===== src/rtl/dcm_reset_seq_pkg.sv =====
// Shared types and constants for the DCM reset sequencer: state encoding,
// status widths and a small helper for sizing the cycle counter.
package dcm_reset_seq_pkg;

  localparam int StateWidth    = 3;
  localparam int LockLossWidth = 8;

  typedef enum logic [StateWidth-1:0] {
    DCMRST   = 3'd0,
    WAITLOCK = 3'd1,
    STABLE   = 3'd2,
    RUN      = 3'd3,
    FAIL     = 3'd4
  } state_t;

  function automatic int max_of3(input int a, input int b, input int c);
    int m;
    m = (a > b) ? a : b;
    return (m > c) ? m : c;
  endfunction

endpackage


===== src/rtl/dcm_reset_sequencer_if.sv =====
// Signals between the reset sequencer, the DCM wrapper and the reset consumers.
interface dcm_reset_sequencer_if;

  logic locked;
  logic dcm_reset;
  logic sys_reset;
  logic ready;
  logic fail;

  modport master (input locked, output dcm_reset, output sys_reset, output ready, output fail);
  modport slave  (output locked, input dcm_reset, input sys_reset, input ready, input fail);

endinterface


===== src/rtl/dcm_reset_sequencer_sync_2ff.sv =====
// Two-flop synchroniser for a single asynchronous level, with a configurable reset value.
module sync_2ff #(
  parameter logic ResetValue = 1'b0
) (
  input  logic clock,
  input  logic reset,
  input  logic d,
  output logic q
);

  logic meta;

  always_ff @(posedge clock) begin
    if (reset) begin
      meta <= ResetValue;
      q    <= ResetValue;
    end else begin
      meta <= d;
      q    <= meta;
    end
  end

endmodule


===== src/rtl/dcm_reset_sequencer.sv =====
// Drives DCM reset, waits for a stable lock, then releases the system reset; retries on timeout.
// Optional status ports (lock_loss_count, state_dbg) exist when DCM_RESET_SEQ_STATUS_EN is defined.
module dcm_reset_sequencer
  import dcm_reset_seq_pkg::*;
#(
  parameter int DcmResetCycles   = 4,
  parameter int LockTimeout      = 65536,
  parameter int LockStableCycles = 1024,
  parameter int MaxRetries       = 4
) (
  input  logic                      clock,
  input  logic                      reset,
  dcm_reset_sequencer_if.master     bus
`ifdef DCM_RESET_SEQ_STATUS_EN
  ,
  output logic [LockLossWidth-1:0]  lock_loss_count,
  output logic [StateWidth-1:0]     state_dbg
`endif
);

  localparam int CntMax     = max_of3(DcmResetCycles, LockTimeout, LockStableCycles);
  localparam int CntWidth   = (CntMax > 1) ? $clog2(CntMax) : 1;
  localparam int RetryWidth = $clog2(MaxRetries + 1);

  localparam logic [CntWidth-1:0]   DcmRstLast = CntWidth'(DcmResetCycles - 1);
  localparam logic [CntWidth-1:0]   TimeoutLast = CntWidth'(LockTimeout - 1);
  localparam logic [CntWidth-1:0]   StableLast = CntWidth'(LockStableCycles - 1);
  localparam logic [RetryWidth-1:0] RetryLast = RetryWidth'(MaxRetries - 1);

  state_t                state;
  state_t                next_state;
  logic [CntWidth-1:0]   cnt;
  logic [RetryWidth-1:0] retries;
  logic [RetryWidth-1:0] next_retries;
  logic                  locked_s;
  logic                  dcm_reset_q;
  logic                  sys_reset_q;
  logic                  ready_q;
  logic                  fail_q;

  sync_2ff #(.ResetValue(1'b0)) u_lock_sync (
    .clock (clock),
    .reset (reset),
    .d     (bus.locked),
    .q     (locked_s)
  );

  // Lock presence outranks the timeout in WAITLOCK; FAIL only leaves through reset.
  always_comb begin
    next_state   = state;
    next_retries = retries;
    unique case (state)
      DCMRST: begin
        if (cnt == DcmRstLast) next_state = WAITLOCK;
      end
      WAITLOCK: begin
        if (locked_s) begin
          next_state = STABLE;
        end else if (cnt == TimeoutLast) begin
          if (retries == RetryLast) begin
            next_state = FAIL;
          end else begin
            next_state   = DCMRST;
            next_retries = retries + 1'b1;
          end
        end
      end
      STABLE: begin
        if (!locked_s)               next_state = WAITLOCK;
        else if (cnt == StableLast)  next_state = RUN;
      end
      RUN: begin
        if (!locked_s) begin
          next_state   = DCMRST;
          next_retries = '0;
        end
      end
      FAIL: begin
        next_state = FAIL;
      end
      default: begin
        next_state = DCMRST;
      end
    endcase
  end

  // Outputs are registered from the next state so they move in the same cycle as the state register.
  always_ff @(posedge clock) begin
    if (reset) begin
      state       <= DCMRST;
      cnt         <= '0;
      retries     <= '0;
      dcm_reset_q <= 1'b1;
      sys_reset_q <= 1'b1;
      ready_q     <= 1'b0;
      fail_q      <= 1'b0;
    end else begin
      state   <= next_state;
      retries <= next_retries;
      if (next_state != state) begin
        cnt <= '0;
      end else if (state inside {DCMRST, WAITLOCK, STABLE}) begin
        cnt <= cnt + 1'b1;
      end
      dcm_reset_q <= (next_state == DCMRST);
      sys_reset_q <= (next_state != RUN);
      ready_q     <= (next_state == RUN);
      fail_q      <= (next_state == FAIL);
    end
  end

  assign bus.dcm_reset = dcm_reset_q;
  assign bus.sys_reset = sys_reset_q;
  assign bus.ready     = ready_q;
  assign bus.fail      = fail_q;

`ifdef DCM_RESET_SEQ_STATUS_EN
  logic [LockLossWidth-1:0] loss_cnt;

  // Saturating count of lock losses seen while running.
  always_ff @(posedge clock) begin
    if (reset) begin
      loss_cnt <= '0;
    end else if (state == RUN && next_state == DCMRST && loss_cnt != '1) begin
      loss_cnt <= loss_cnt + 1'b1;
    end
  end

  assign lock_loss_count = loss_cnt;
  assign state_dbg       = state;
`endif

endmodule


===== src/flat_wrapper.sv =====
// flat-port wrapper written by rule: the top's interface ports become plain ports
module dcm_reset_sequencer_flat import dcm_reset_seq_pkg::*;
#(
  parameter int DcmResetCycles   = 4,
  parameter int LockTimeout      = 65536,
  parameter int LockStableCycles = 1024,
  parameter int MaxRetries       = 4
)
  (clock, reset, bus_locked, bus_dcm_reset, bus_sys_reset, bus_ready, bus_fail);
  dcm_reset_sequencer_if bus_i ();
  input  logic clock;
  input  logic reset;
  input wire logic [$bits(bus_i.locked)-1:0] bus_locked;
  output wire logic [$bits(bus_i.dcm_reset)-1:0] bus_dcm_reset;
  output wire logic [$bits(bus_i.sys_reset)-1:0] bus_sys_reset;
  output wire logic [$bits(bus_i.ready)-1:0] bus_ready;
  output wire logic [$bits(bus_i.fail)-1:0] bus_fail;
  assign bus_i.locked = bus_locked;
  assign bus_dcm_reset = bus_i.dcm_reset;
  assign bus_sys_reset = bus_i.sys_reset;
  assign bus_ready = bus_i.ready;
  assign bus_fail = bus_i.fail;
  dcm_reset_sequencer #(.DcmResetCycles(DcmResetCycles), .LockTimeout(LockTimeout), .LockStableCycles(LockStableCycles), .MaxRetries(MaxRetries)) u_core (.clock(clock), .reset(reset), .bus(bus_i));
endmodule

===== config.mk =====
export PLATFORM = asap7
export DESIGN_NAME = dcm_reset_sequencer_flat
export DESIGN_NICKNAME = d
export VERILOG_FILES = /design/src/rtl/dcm_reset_seq_pkg.sv /design/src/rtl/dcm_reset_sequencer_if.sv /design/src/rtl/dcm_reset_sequencer_sync_2ff.sv /design/src/rtl/dcm_reset_sequencer.sv /design/src/flat_wrapper.sv
export SDC_FILE = /design/constraint.sdc
export NUM_CORES = 1
export LEC_CHECK = 0
export BUFFER_PORTS_ARGS = -buffer_cell BUFx3_ASAP7_75t_R
export CAP_MARGIN = 30
export CORE_AREA = 2 2 10.1 12.2
export CORNER = TC
export CTS_BUF_LIST = BUFx8_ASAP7_75t_R BUFx16f_ASAP7_75t_R
export DETAILED_ROUTE_END_ITERATION = 8
export DIE_AREA = 0 0 12.1 14.2
export GPL_TIMING_DRIVEN = 0
export PLACE_DENSITY = 0.47
export SLEW_MARGIN = 30
export SYNTH_ARGS = -nofsm -noshare
export SYNTH_HDL_FRONTEND = slang
export SYNTH_HIERARCHICAL = 1
export SYNTH_MINIMUM_KEEP_SIZE = 0
export SYNTH_SLANG_ARGS = --single-unit

===== constraint.sdc =====
# times in ps, capacitances in fF
create_clock -name clock -period 377 [get_ports clock]
set_input_delay 18.85 -clock clock [delete_from_list [all_inputs] [get_ports clock]]
set_output_delay 18.85 -clock clock [all_outputs]
set_load 1 [all_outputs]

Word-level counts from Yosys, hierarchy flattened
Index checks and enable logic that the tools add are counted.
Cells by class
  add/sub/neg operators: 2
  equality and inequality tests: 16
  mux-type cells: 13
  reductions and logical operators: 6
Operators with widths (number)
  $mux W3: 11
  $add A16 B1 Y16 const B: 1
  $eq A16 B10 Y1 const B: 1
  $eq A16 B16 Y1 const B: 1
  $eq A16 B2 Y1 const B: 1
  $pmux W3 S5: 1
  $eq A3 B2 Y1 const B: 4
  $eq A3 B3 Y1 const B: 2
  $logic_not A3 Y1: 2
  $ne A2 B2 Y1 const B: 3
  $pmux W3 S2: 1
  $reduce_and A5 Y1: 1
  $add A3 B1 Y3 const B: 1
  $eq A3 B1 Y1 const B: 1
  $ne A3 B2 Y1 const B: 1
  $ne A3 B3 Y1: 1
  $reduce_bool A3 Y1: 1
  $ne A2 B1 Y1 const B: 1
  $reduce_bool A2 Y1: 1
  $reduce_or A2 Y1: 1
Storage, ports and cells
  register bits after elaboration: 28
  input port bits: 3
  output and inout port bits: 4
  logic and storage cells: 46

Logic depth before layout (Yosys ltp)
Gate-level depths: netlist of the first run.
  depth in word-level cells: 7
  depth in mapped cells: 8
  depth with buffers taken out: 7

Hierarchy
The synthesis of the first run kept the hierarchy.
By module, submodules not included
  dcm_reset_sequencer: times used 1, cells an instance 137, area each 18.590 um2, sequential area each 7.290 um2
  sync_2ff: times used 1, cells an instance 6, area each 0.919 um2, sequential area each 0.583 um2

Least setup slack after synthesis of the first run
Ideal clock, no wire load.
  path type: reg2reg
  from: reg u_core.cnt[0]
  to: reg u_core.cnt[12]
  setup time: 20.3 ps
  data arrival time: 299.4 ps
  required time: 356.7 ps
  setup slack: 57.3 ps
  cell stages (with the launch flop): 7
  buffers on the path: 0
  period minus slack after synthesis: 319.7 ps
  cells stage by stage: DFFHQNx1 OR5x1 OR3x4 OR4x1 OR2x2 XOR2x2 AND3x1
Between the ends
  longest elaborated chain between the ends: 6
  elaborated cells between the ends (all ways): 12
  those cells by class: add/sub (1); eq/ne (4); mux (6); reduce/logical (1)
Ends and longest elaborated chain
  start: declaration: RTL line dcm_reset_sequencer.sv:32  | logic [CntWidth-1:0] cnt;
  start signal: assignment: RTL line dcm_reset_sequencer.sv:103  | cnt <= cnt + 1'b1;
  $eq A16 B10 Y1 or $eq A16 B16 Y1 (tied branches): RTL line dcm_reset_sequencer.sv:70, dcm_reset_sequencer.sv:59
  $mux W3 (on tied branches): RTL line dcm_reset_sequencer.sv:70, dcm_reset_sequencer.sv:59
  $mux W3 (on tied branches): RTL line dcm_reset_sequencer.sv:69, dcm_reset_sequencer.sv:57
  $pmux W3 S5: RTL line dcm_reset_sequencer.sv:52  | unique case (state)
  $ne A3 B3 Y1: RTL line dcm_reset_sequencer.sv:100  | if (next_state != state) begin
  $reduce_or A2 Y1 (no line)
Several ways; a longest one is shown, not always the timed one.
A chain may end at the register's enable or synchronous reset.

Worst setup path after layout of the first run
  from: reg u_core.cnt[8]
  to: reg u_core.cnt[2]
Between the ends
  longest elaborated chain between the ends: 6
  elaborated cells between the ends (all ways): 11
  those cells by class: eq/ne (4); mux (6); reduce/logical (1)
Ends and longest elaborated chain (RTL line)
  $eq A16 B10 Y1 or $eq A16 B16 Y1 (tied branches): dcm_reset_sequencer.sv:70, dcm_reset_sequencer.sv:59
  $mux W3 (on tied branches): dcm_reset_sequencer.sv:70, dcm_reset_sequencer.sv:59
  $mux W3 (on tied branches): dcm_reset_sequencer.sv:69, dcm_reset_sequencer.sv:57
  $pmux W3 S5 *: dcm_reset_sequencer.sv:52
  $ne A3 B3 Y1 *: dcm_reset_sequencer.sv:100
  $reduce_or A2 Y1 (no line) *
Every way passes the cells marked *; elsewhere a longest branch is shown, timed or not.

==> results.cfg, run 1 <==
[outcome]
status = finished, final reports clean

[sta]
setup_tns_ps = 0
post-route-period-util = 0.902
period_needed_ps = 340
relSlewSlack = 0.809
clock.fmax_mhz = 2940
final_max_slew_viol_count = 0
finClkSkew_ps = 2.91
rsz0062_at_grt = no
setup_viol = 0
hold_violations = 0
worstMarginPinSlew_ps = 61.1

[worst_setup_path]
critical_path.max_fanout = 10
cp-start-kind = register
setup.worst_path.start = u_core/cnt[8]
r2r-start = u_core/cnt[8]
cp_cell_sequence = OR5x1 > OR4x1 > OA21x2 > NOR2x2 > AO31x2 > BUFx6f > AND4x2
cp.required_ps = 412
crit_slowest_cell = DFFHQNx1
critical_path_class = register to register
worst_r2r_endpoint = u_core/cnt[2]
r2r_cells = 7
cp.arrival_ps = 375
r2r_setup_slack_ps = 37
cp-end-kind = register
critPathBufInv = 1
max_stage_delay_ps = 76
crit_family = simple AND/OR/NAND/NOR gates

[floorplanning]
pin_count = 7
core_area_um2 = 80.4
fp.dieW_um = 12.1
dieHeight_um = 14.2
initial_core_util = 0.243
die-area_um2 = 172
num_rows = 37

[placement]
finalWeightedCongestion = 0.526
dp_hpwl_um = 258
dpl_cell_area_um2 = 22.2
portBuffers = 6

[clocking]
postCtsSetupRepairBufs = 0
post_cts_resized = 0
cts_made_buffers = 3
clk_latency_ps = 47
clkTransAtPathRegs_ps = 20
root_buffer = BUFx8
cts_tree = done
clock_path_buffers = 2
cts_sinks = 27
htree_levels = 1
hold_buffers = 2

[min_path]
min_from = bus_locked
hold_class = input port to register
worst_hold_path.endpoint = u_core/u_lock_sync/meta
hold_depth = 3

[power_and_ir_drop]
internal-power_mw = 0.151
power.share.sequential = 0.475
combinationalPowerShare = 0.160
p_switching_mw = 0.0488
leakage_nw = 21.5
pwr-share-clk = 0.365
power_density_mw_per_mm2 = 8610
ir_drop_mv = 2.02
swShare = 0.245

[routing]
postRouteAntennaNets = 0
viasPerCell = 5.46
vias = 1251
wl_um = 327
post-route-drc-count = 0
drtIter0Drc = 14
wl_per_cell_um = 1.43
firstDrtPassIters = 4

[synthesis]
synth_nets = 146
ys_warn_count = 34
yosys-top-cells-area = DFFHQNx1, XOR2x2, AND4x2
ys_seq_elements = 27
synthFlopType = DFFHQNx1
synth_area_um2 = 19.5
synth.distinct_cells = 34
synth_seq_area_share = 0.404
synth_top_area_frac = 0.404
synth_top_cell_by_area = DFFHQNx1
async_reset_ff_frac = 0
synth_cells = 143
syn_area_per_cell_um2 = 0.136

[global_route]
grtUsageTotal = 0.0240
grt_pass1_wl_um = 546
first_global_vias = 1238
overflow = 0
grt_max_degree = 17

[job]
max-cap-violations = 0

[layout]
drive_gt1_frac = 0.329
fillers = 390
nets = 159
diodes = 0
syn_to_final_growth_pct = 18.8
final_area_um2 = 23.2
cells by family (layout without fill, tap and decap cells):
logic type      count (synthesis)  in the layout  share of synthesized area
simple gates                   65             65                      0.331
flops                          27             27                      0.404
compound gates                 21             21                      0.136
xor+xnor                        8              8                     0.0658
buf+inv                        22             34                     0.0635
tightest hold or removal path: stages:
cell    delay (ps)
BUFx2           15
BUFx3           16
AND2x4          16
cell usage in the layout, fill, tap and decap left out:
cell      synthesis  routed
XOR2x2            7       7
AND3x1           10      10
OAI21x1           6       6
NAND2x1           5       5
OR3x1            10      10
BUFx8             0       3
NAND3x1           1       1
AO32x1            2       2
AND4x1            7       7
OR5x1             3       3
OA211x2           1       1
AND4x2            8       8
XNOR2x2           1       1
INVx1            15      15
AND2x2            3       3
AO31x2            1       1
BUFx16f           0       1
NOR2x1            5       5
OR4x2             1       1
NOR2x2            1       1
AND2x4            1       1
OR4x1             3       3
INVx2             2       2
AOI21x1           3       3
AND5x1            1       1
BUFx6f            1       1
DFFHQNx1         27      27
BUFx2             2       4
AND3x2            1       1
AO21x1            4       4
OA31x2            1       1
BUFx3             2       8
OA21x2            1       1
OR3x4             1       1
AOI211x1          2       2
OR2x2             4       4
routing by layer:
layer  up-vias  global-route usage  wire [um]
M6           0                   0          0
M2         691              0.0462        134
M7           -                   0          0
M1         533                   -          -
M5           0              0.0123         11
M4           6             0.00412          6
M3          21              0.0533        175
metrics by stage:
| step | power (mW) | std cells | setup WS, ps | utilization | hold slack, ps |
|---|---|---|---|---|---|
| 5_1_grt | 0.205 | 229 | 26.3 | 0.288 | 4.02 |
| 3_5_place_dp | 0.130 | 223 | 35.3 | 0.276 | 39.6 |
| 4_1_cts | 0.201 | 229 | 37.1 | 0.288 | 4.54 |
| 3_3_place_gp | 0.129 | 223 | 36.4 | 0.276 | 39.7 |
| 6_report | 0.200 | 229 | 37.1 | 0.288 | 5.18 |
| 2_1_floorplan | 0.124 | 143 | 57.3 | - | 14.3 |
worst max-delay path by stage:
stage,end,depth (start not counted)
CTS,u_core/cnt[3],7
global placement,u_core/cnt[2],7
finish,u_core/cnt[2],7
detailed placement,u_core/cnt[3],7
global route,u_core/cnt[2],7
floorplan,u_core/cnt[12],6
area by class of cell:
type	count	area [um2]	share of cell area
buffer	5	0.467	0.0201
clock buffer	4	0.846	0.0365
inverter	17	0.773	0.0333
multi-input combinational	94	10.4	0.448
sequential	27	7.87	0.340
tap	74	2.16	0.0931
timing repair buffer	8	0.671	0.0289
power groups by stage:
stage	Clock [mW]	Sequential, mW	Combinational [mW]
6_report	0.0729	0.0949	0.0319
4_1_cts	0.0740	0.0948	0.0320
5_1_grt	0.0761	0.0951	0.0333
3_5_place_dp	0	0.0981	0.0316
3_3_place_gp	0	0.0981	0.0313
2_1_floorplan	0	0.0977	0.0264
state kept, by name, summed over array words and instances (netlist names):
signal                   flops
u_core/u_lock_sync/meta      1
u_core/cnt                  16
u_core/bus.sys_reset         1
u_core/u_lock_sync/q         1
u_core/retries               3
u_core/bus.fail              1
u_core/bus.dcm_reset         1
u_core/bus.ready             1
u_core/state                 2
cells in the mapped netlist, drive strengths merged (3+ instances only):
cell / number
BUF: 5
XOR2: 7
AND3: 11
OR2: 4
OR4: 4
NOR2: 6
AO21: 4
OR5: 3
AND4: 15
AND2: 4
INV: 17
AOI21: 3
OAI21: 6
OR3: 11
DFFHQN: 27
NAND2: 5
Note: power is estimated with default switching activity, not from simulation.
==> run 2, diff against run 1 <==
--- a/config.mk
+++ b/config.mk
@@ -7,13 +7,13 @@
 export LEC_CHECK = 0
 export BUFFER_PORTS_ARGS = -buffer_cell BUFx3_ASAP7_75t_R
 export CAP_MARGIN = 30
-export CORE_AREA = 2 2 10.1 12.2
+export CORE_AREA = 2 2 8.8 10.7
 export CORNER = TC
 export CTS_BUF_LIST = BUFx8_ASAP7_75t_R BUFx16f_ASAP7_75t_R
 export DETAILED_ROUTE_END_ITERATION = 8
-export DIE_AREA = 0 0 12.1 14.2
+export DIE_AREA = 0 0 10.8 12.7
 export GPL_TIMING_DRIVEN = 0
-export PLACE_DENSITY = 0.47
+export PLACE_DENSITY = 0.58
 export SLEW_MARGIN = 30
 export SYNTH_ARGS = -nofsm -noshare
 export SYNTH_HDL_FRONTEND = slang
==> run 2 against run 1 <==
Compared with the run above:
- worst setup slack better by 4.1 ps
- total power decreased by 9.5%
- first-iteration DRC count grew to 2.8 times the previous value
- non-clock buffer count unchanged
- global-route usage rose by 0.61 points
- clock power fell by 26%
- core utilization is 11 points higher
- cell count fell by 5.2%
- clock skew fell by 0.51 ps
- count of clock-buffer cells in the layout down 1
- largest cell class unchanged
- largest power group unchanged
==> results.cfg, run 2 (same netlist as run 1, synthesis figures left out) <==
[job]
max-cap-violations = 0

[clocking]
root_buffer = BUFx8
cts_sinks = 27
clock_path_buffers = 2
postCtsSetupRepairBufs = 0
cts_tree = done
clk_latency_ps = 46
cts_made_buffers = 3
htree_levels = 1
clkTransAtPathRegs_ps = 18

[worst_setup_path]
cp.arrival_ps = 371
crit_family = simple AND/OR/NAND/NOR gates
critical_path.max_fanout = 10
crit_slowest_cell = DFFHQNx1
cp-end-kind = register
max_stage_delay_ps = 74
critical_path_class = register to register
cp.required_ps = 412
cp_cell_sequence = OR5x1 > OR4x1 > OA21x2 > NOR2x2 > AO31x2 > BUFx6f > AND4x2
critPathBufInv = 1
cp-start-kind = register

[placement]
dp_hpwl_um = 241
portBuffers = 6
finalWeightedCongestion = 0.553
numPlacedInstances = 211
placement.setup.worst_slack_ps = 39.5

[routing]
wl_um = 321
wl_m2_um = 136
viasPerCell = 5.96
drtIter0Drc = 39
firstDrtPassIters = 2
postRouteAntennaNets = 0
vias = 1293
m3WireLength_um = 168
post-route-drc-count = 0
wl_per_cell_um = 1.48
dr_wl_m4_um = 12

[floorplanning]
initial_core_util = 0.348
pin_count = 7
dieHeight_um = 12.7
num_rows = 31
core_area_um2 = 56.0
die-area_um2 = 137
fp.dieW_um = 10.8

[layout]
nets = 159
multiInputGateArea_um2 = 10.4
fin_cells = 217
layout_common_cells = DFFHQNx1, INVx1, AND3x1, OR3x1
syn_to_final_growth_pct = 15.7
top_register = u_core/cnt
drive_gt1_frac = 0.329
fillers = 280
reg_top3 = u_core/cnt (16), u_core/retries (3), u_core/state (2)
diodes = 0
largest_reg_flops = 16
regArea_um2 = 7.87
layout_commonest_cell = DFFHQNx1

[power_and_ir_drop]
leakage_nw = 21.0
power_density_mw_per_mm2 = 8000
total_power_mw = 0.181
ir_drop_mv = 1.75

[sta]
worstMarginPinSlew_ps = 59.7
rsz0062_at_grt = no
setup_tns_ps = 0
setup_viol = 0
post-route-period-util = 0.891
finClkSkew_ps = 2.40
period_needed_ps = 336
clock.fmax_mhz = 2980
relSlewSlack = 0.814
hold_ws_ps = 5.08
hold_violations = 0
worst_slack_ps = 41.2
final_max_slew_viol_count = 0

[global_route]
grtUsageTotal = 0.0300
first_global_vias = 1225
overflow = 0
grt_pass1_wl_um = 549
grt_max_degree = 16

[min_path]
hold_class = input port to register

[outcome]
status = finished, final reports clean
==> run 2: metal layers <==
layer	GRT usage	part of all wire	up-vias
M4	0.00811	0.037	8
M7	0	0	-
M2	0.0653	0.42	714
M3	0.0626	0.52	38
M5	0.00855	0.016	0
M1	-	-	533
M6	0	0	0
==> run 2: worst paths after layout <==
| check | start | to | slack [ps] | cells past startpoint |
|---|---|---|---|---|
| worst min register to register | u_core/u_lock_sync/meta | u_core/u_lock_sync/q | 50 | 1 |
| worst max register to register | u_core/cnt[8] | u_core/cnt[3] | 41 | 7 |
| worst min-delay path | bus_locked | u_core/u_lock_sync/meta | 5 | 3 |
| worst max-delay path | u_core/cnt[8] | u_core/cnt[3] | 41 | 7 |
==> run 2: through the flow <==
stage	area, um2	util
after detailed placement	21.8	0.390
after floorplan	19.5	-
after global placement	21.8	0.390
after global routing	22.6	0.403
final	22.6	0.403
after CTS	22.6	0.403
==> run 2: what timing repair did <==
action / in CTS / in global routing
hold endpoints to repair: 5 / 0
resized for setup: 0 / 0
hold buffers: 2 / 0
==> run 2: final cells by class <==
type                       count  share of cell area
buffer                         5              0.0207
inverter                      17              0.0342
clock buffer                   3              0.0233
timing repair buffer           8              0.0297
multi-input combinational     94               0.461
tap                           62              0.0801
sequential                    27               0.349
clock inverter                 1             0.00258
==> run 2: power by group <==
part | switching (mW) | internal [mW]
registers | 0.00430 | 0.0907
clock network | 0.0261 | 0.0280
logic | 0.0166 | 0.0150
==> run 2: worst register-to-register path: stages, from the launching register on <==
cell      delay, ps
DFFHQNx1         74
OR5x1            58
OR4x1            47
OA21x2           33
NOR2x2           14
AO31x2           34
BUFx6f           29
AND4x2           34
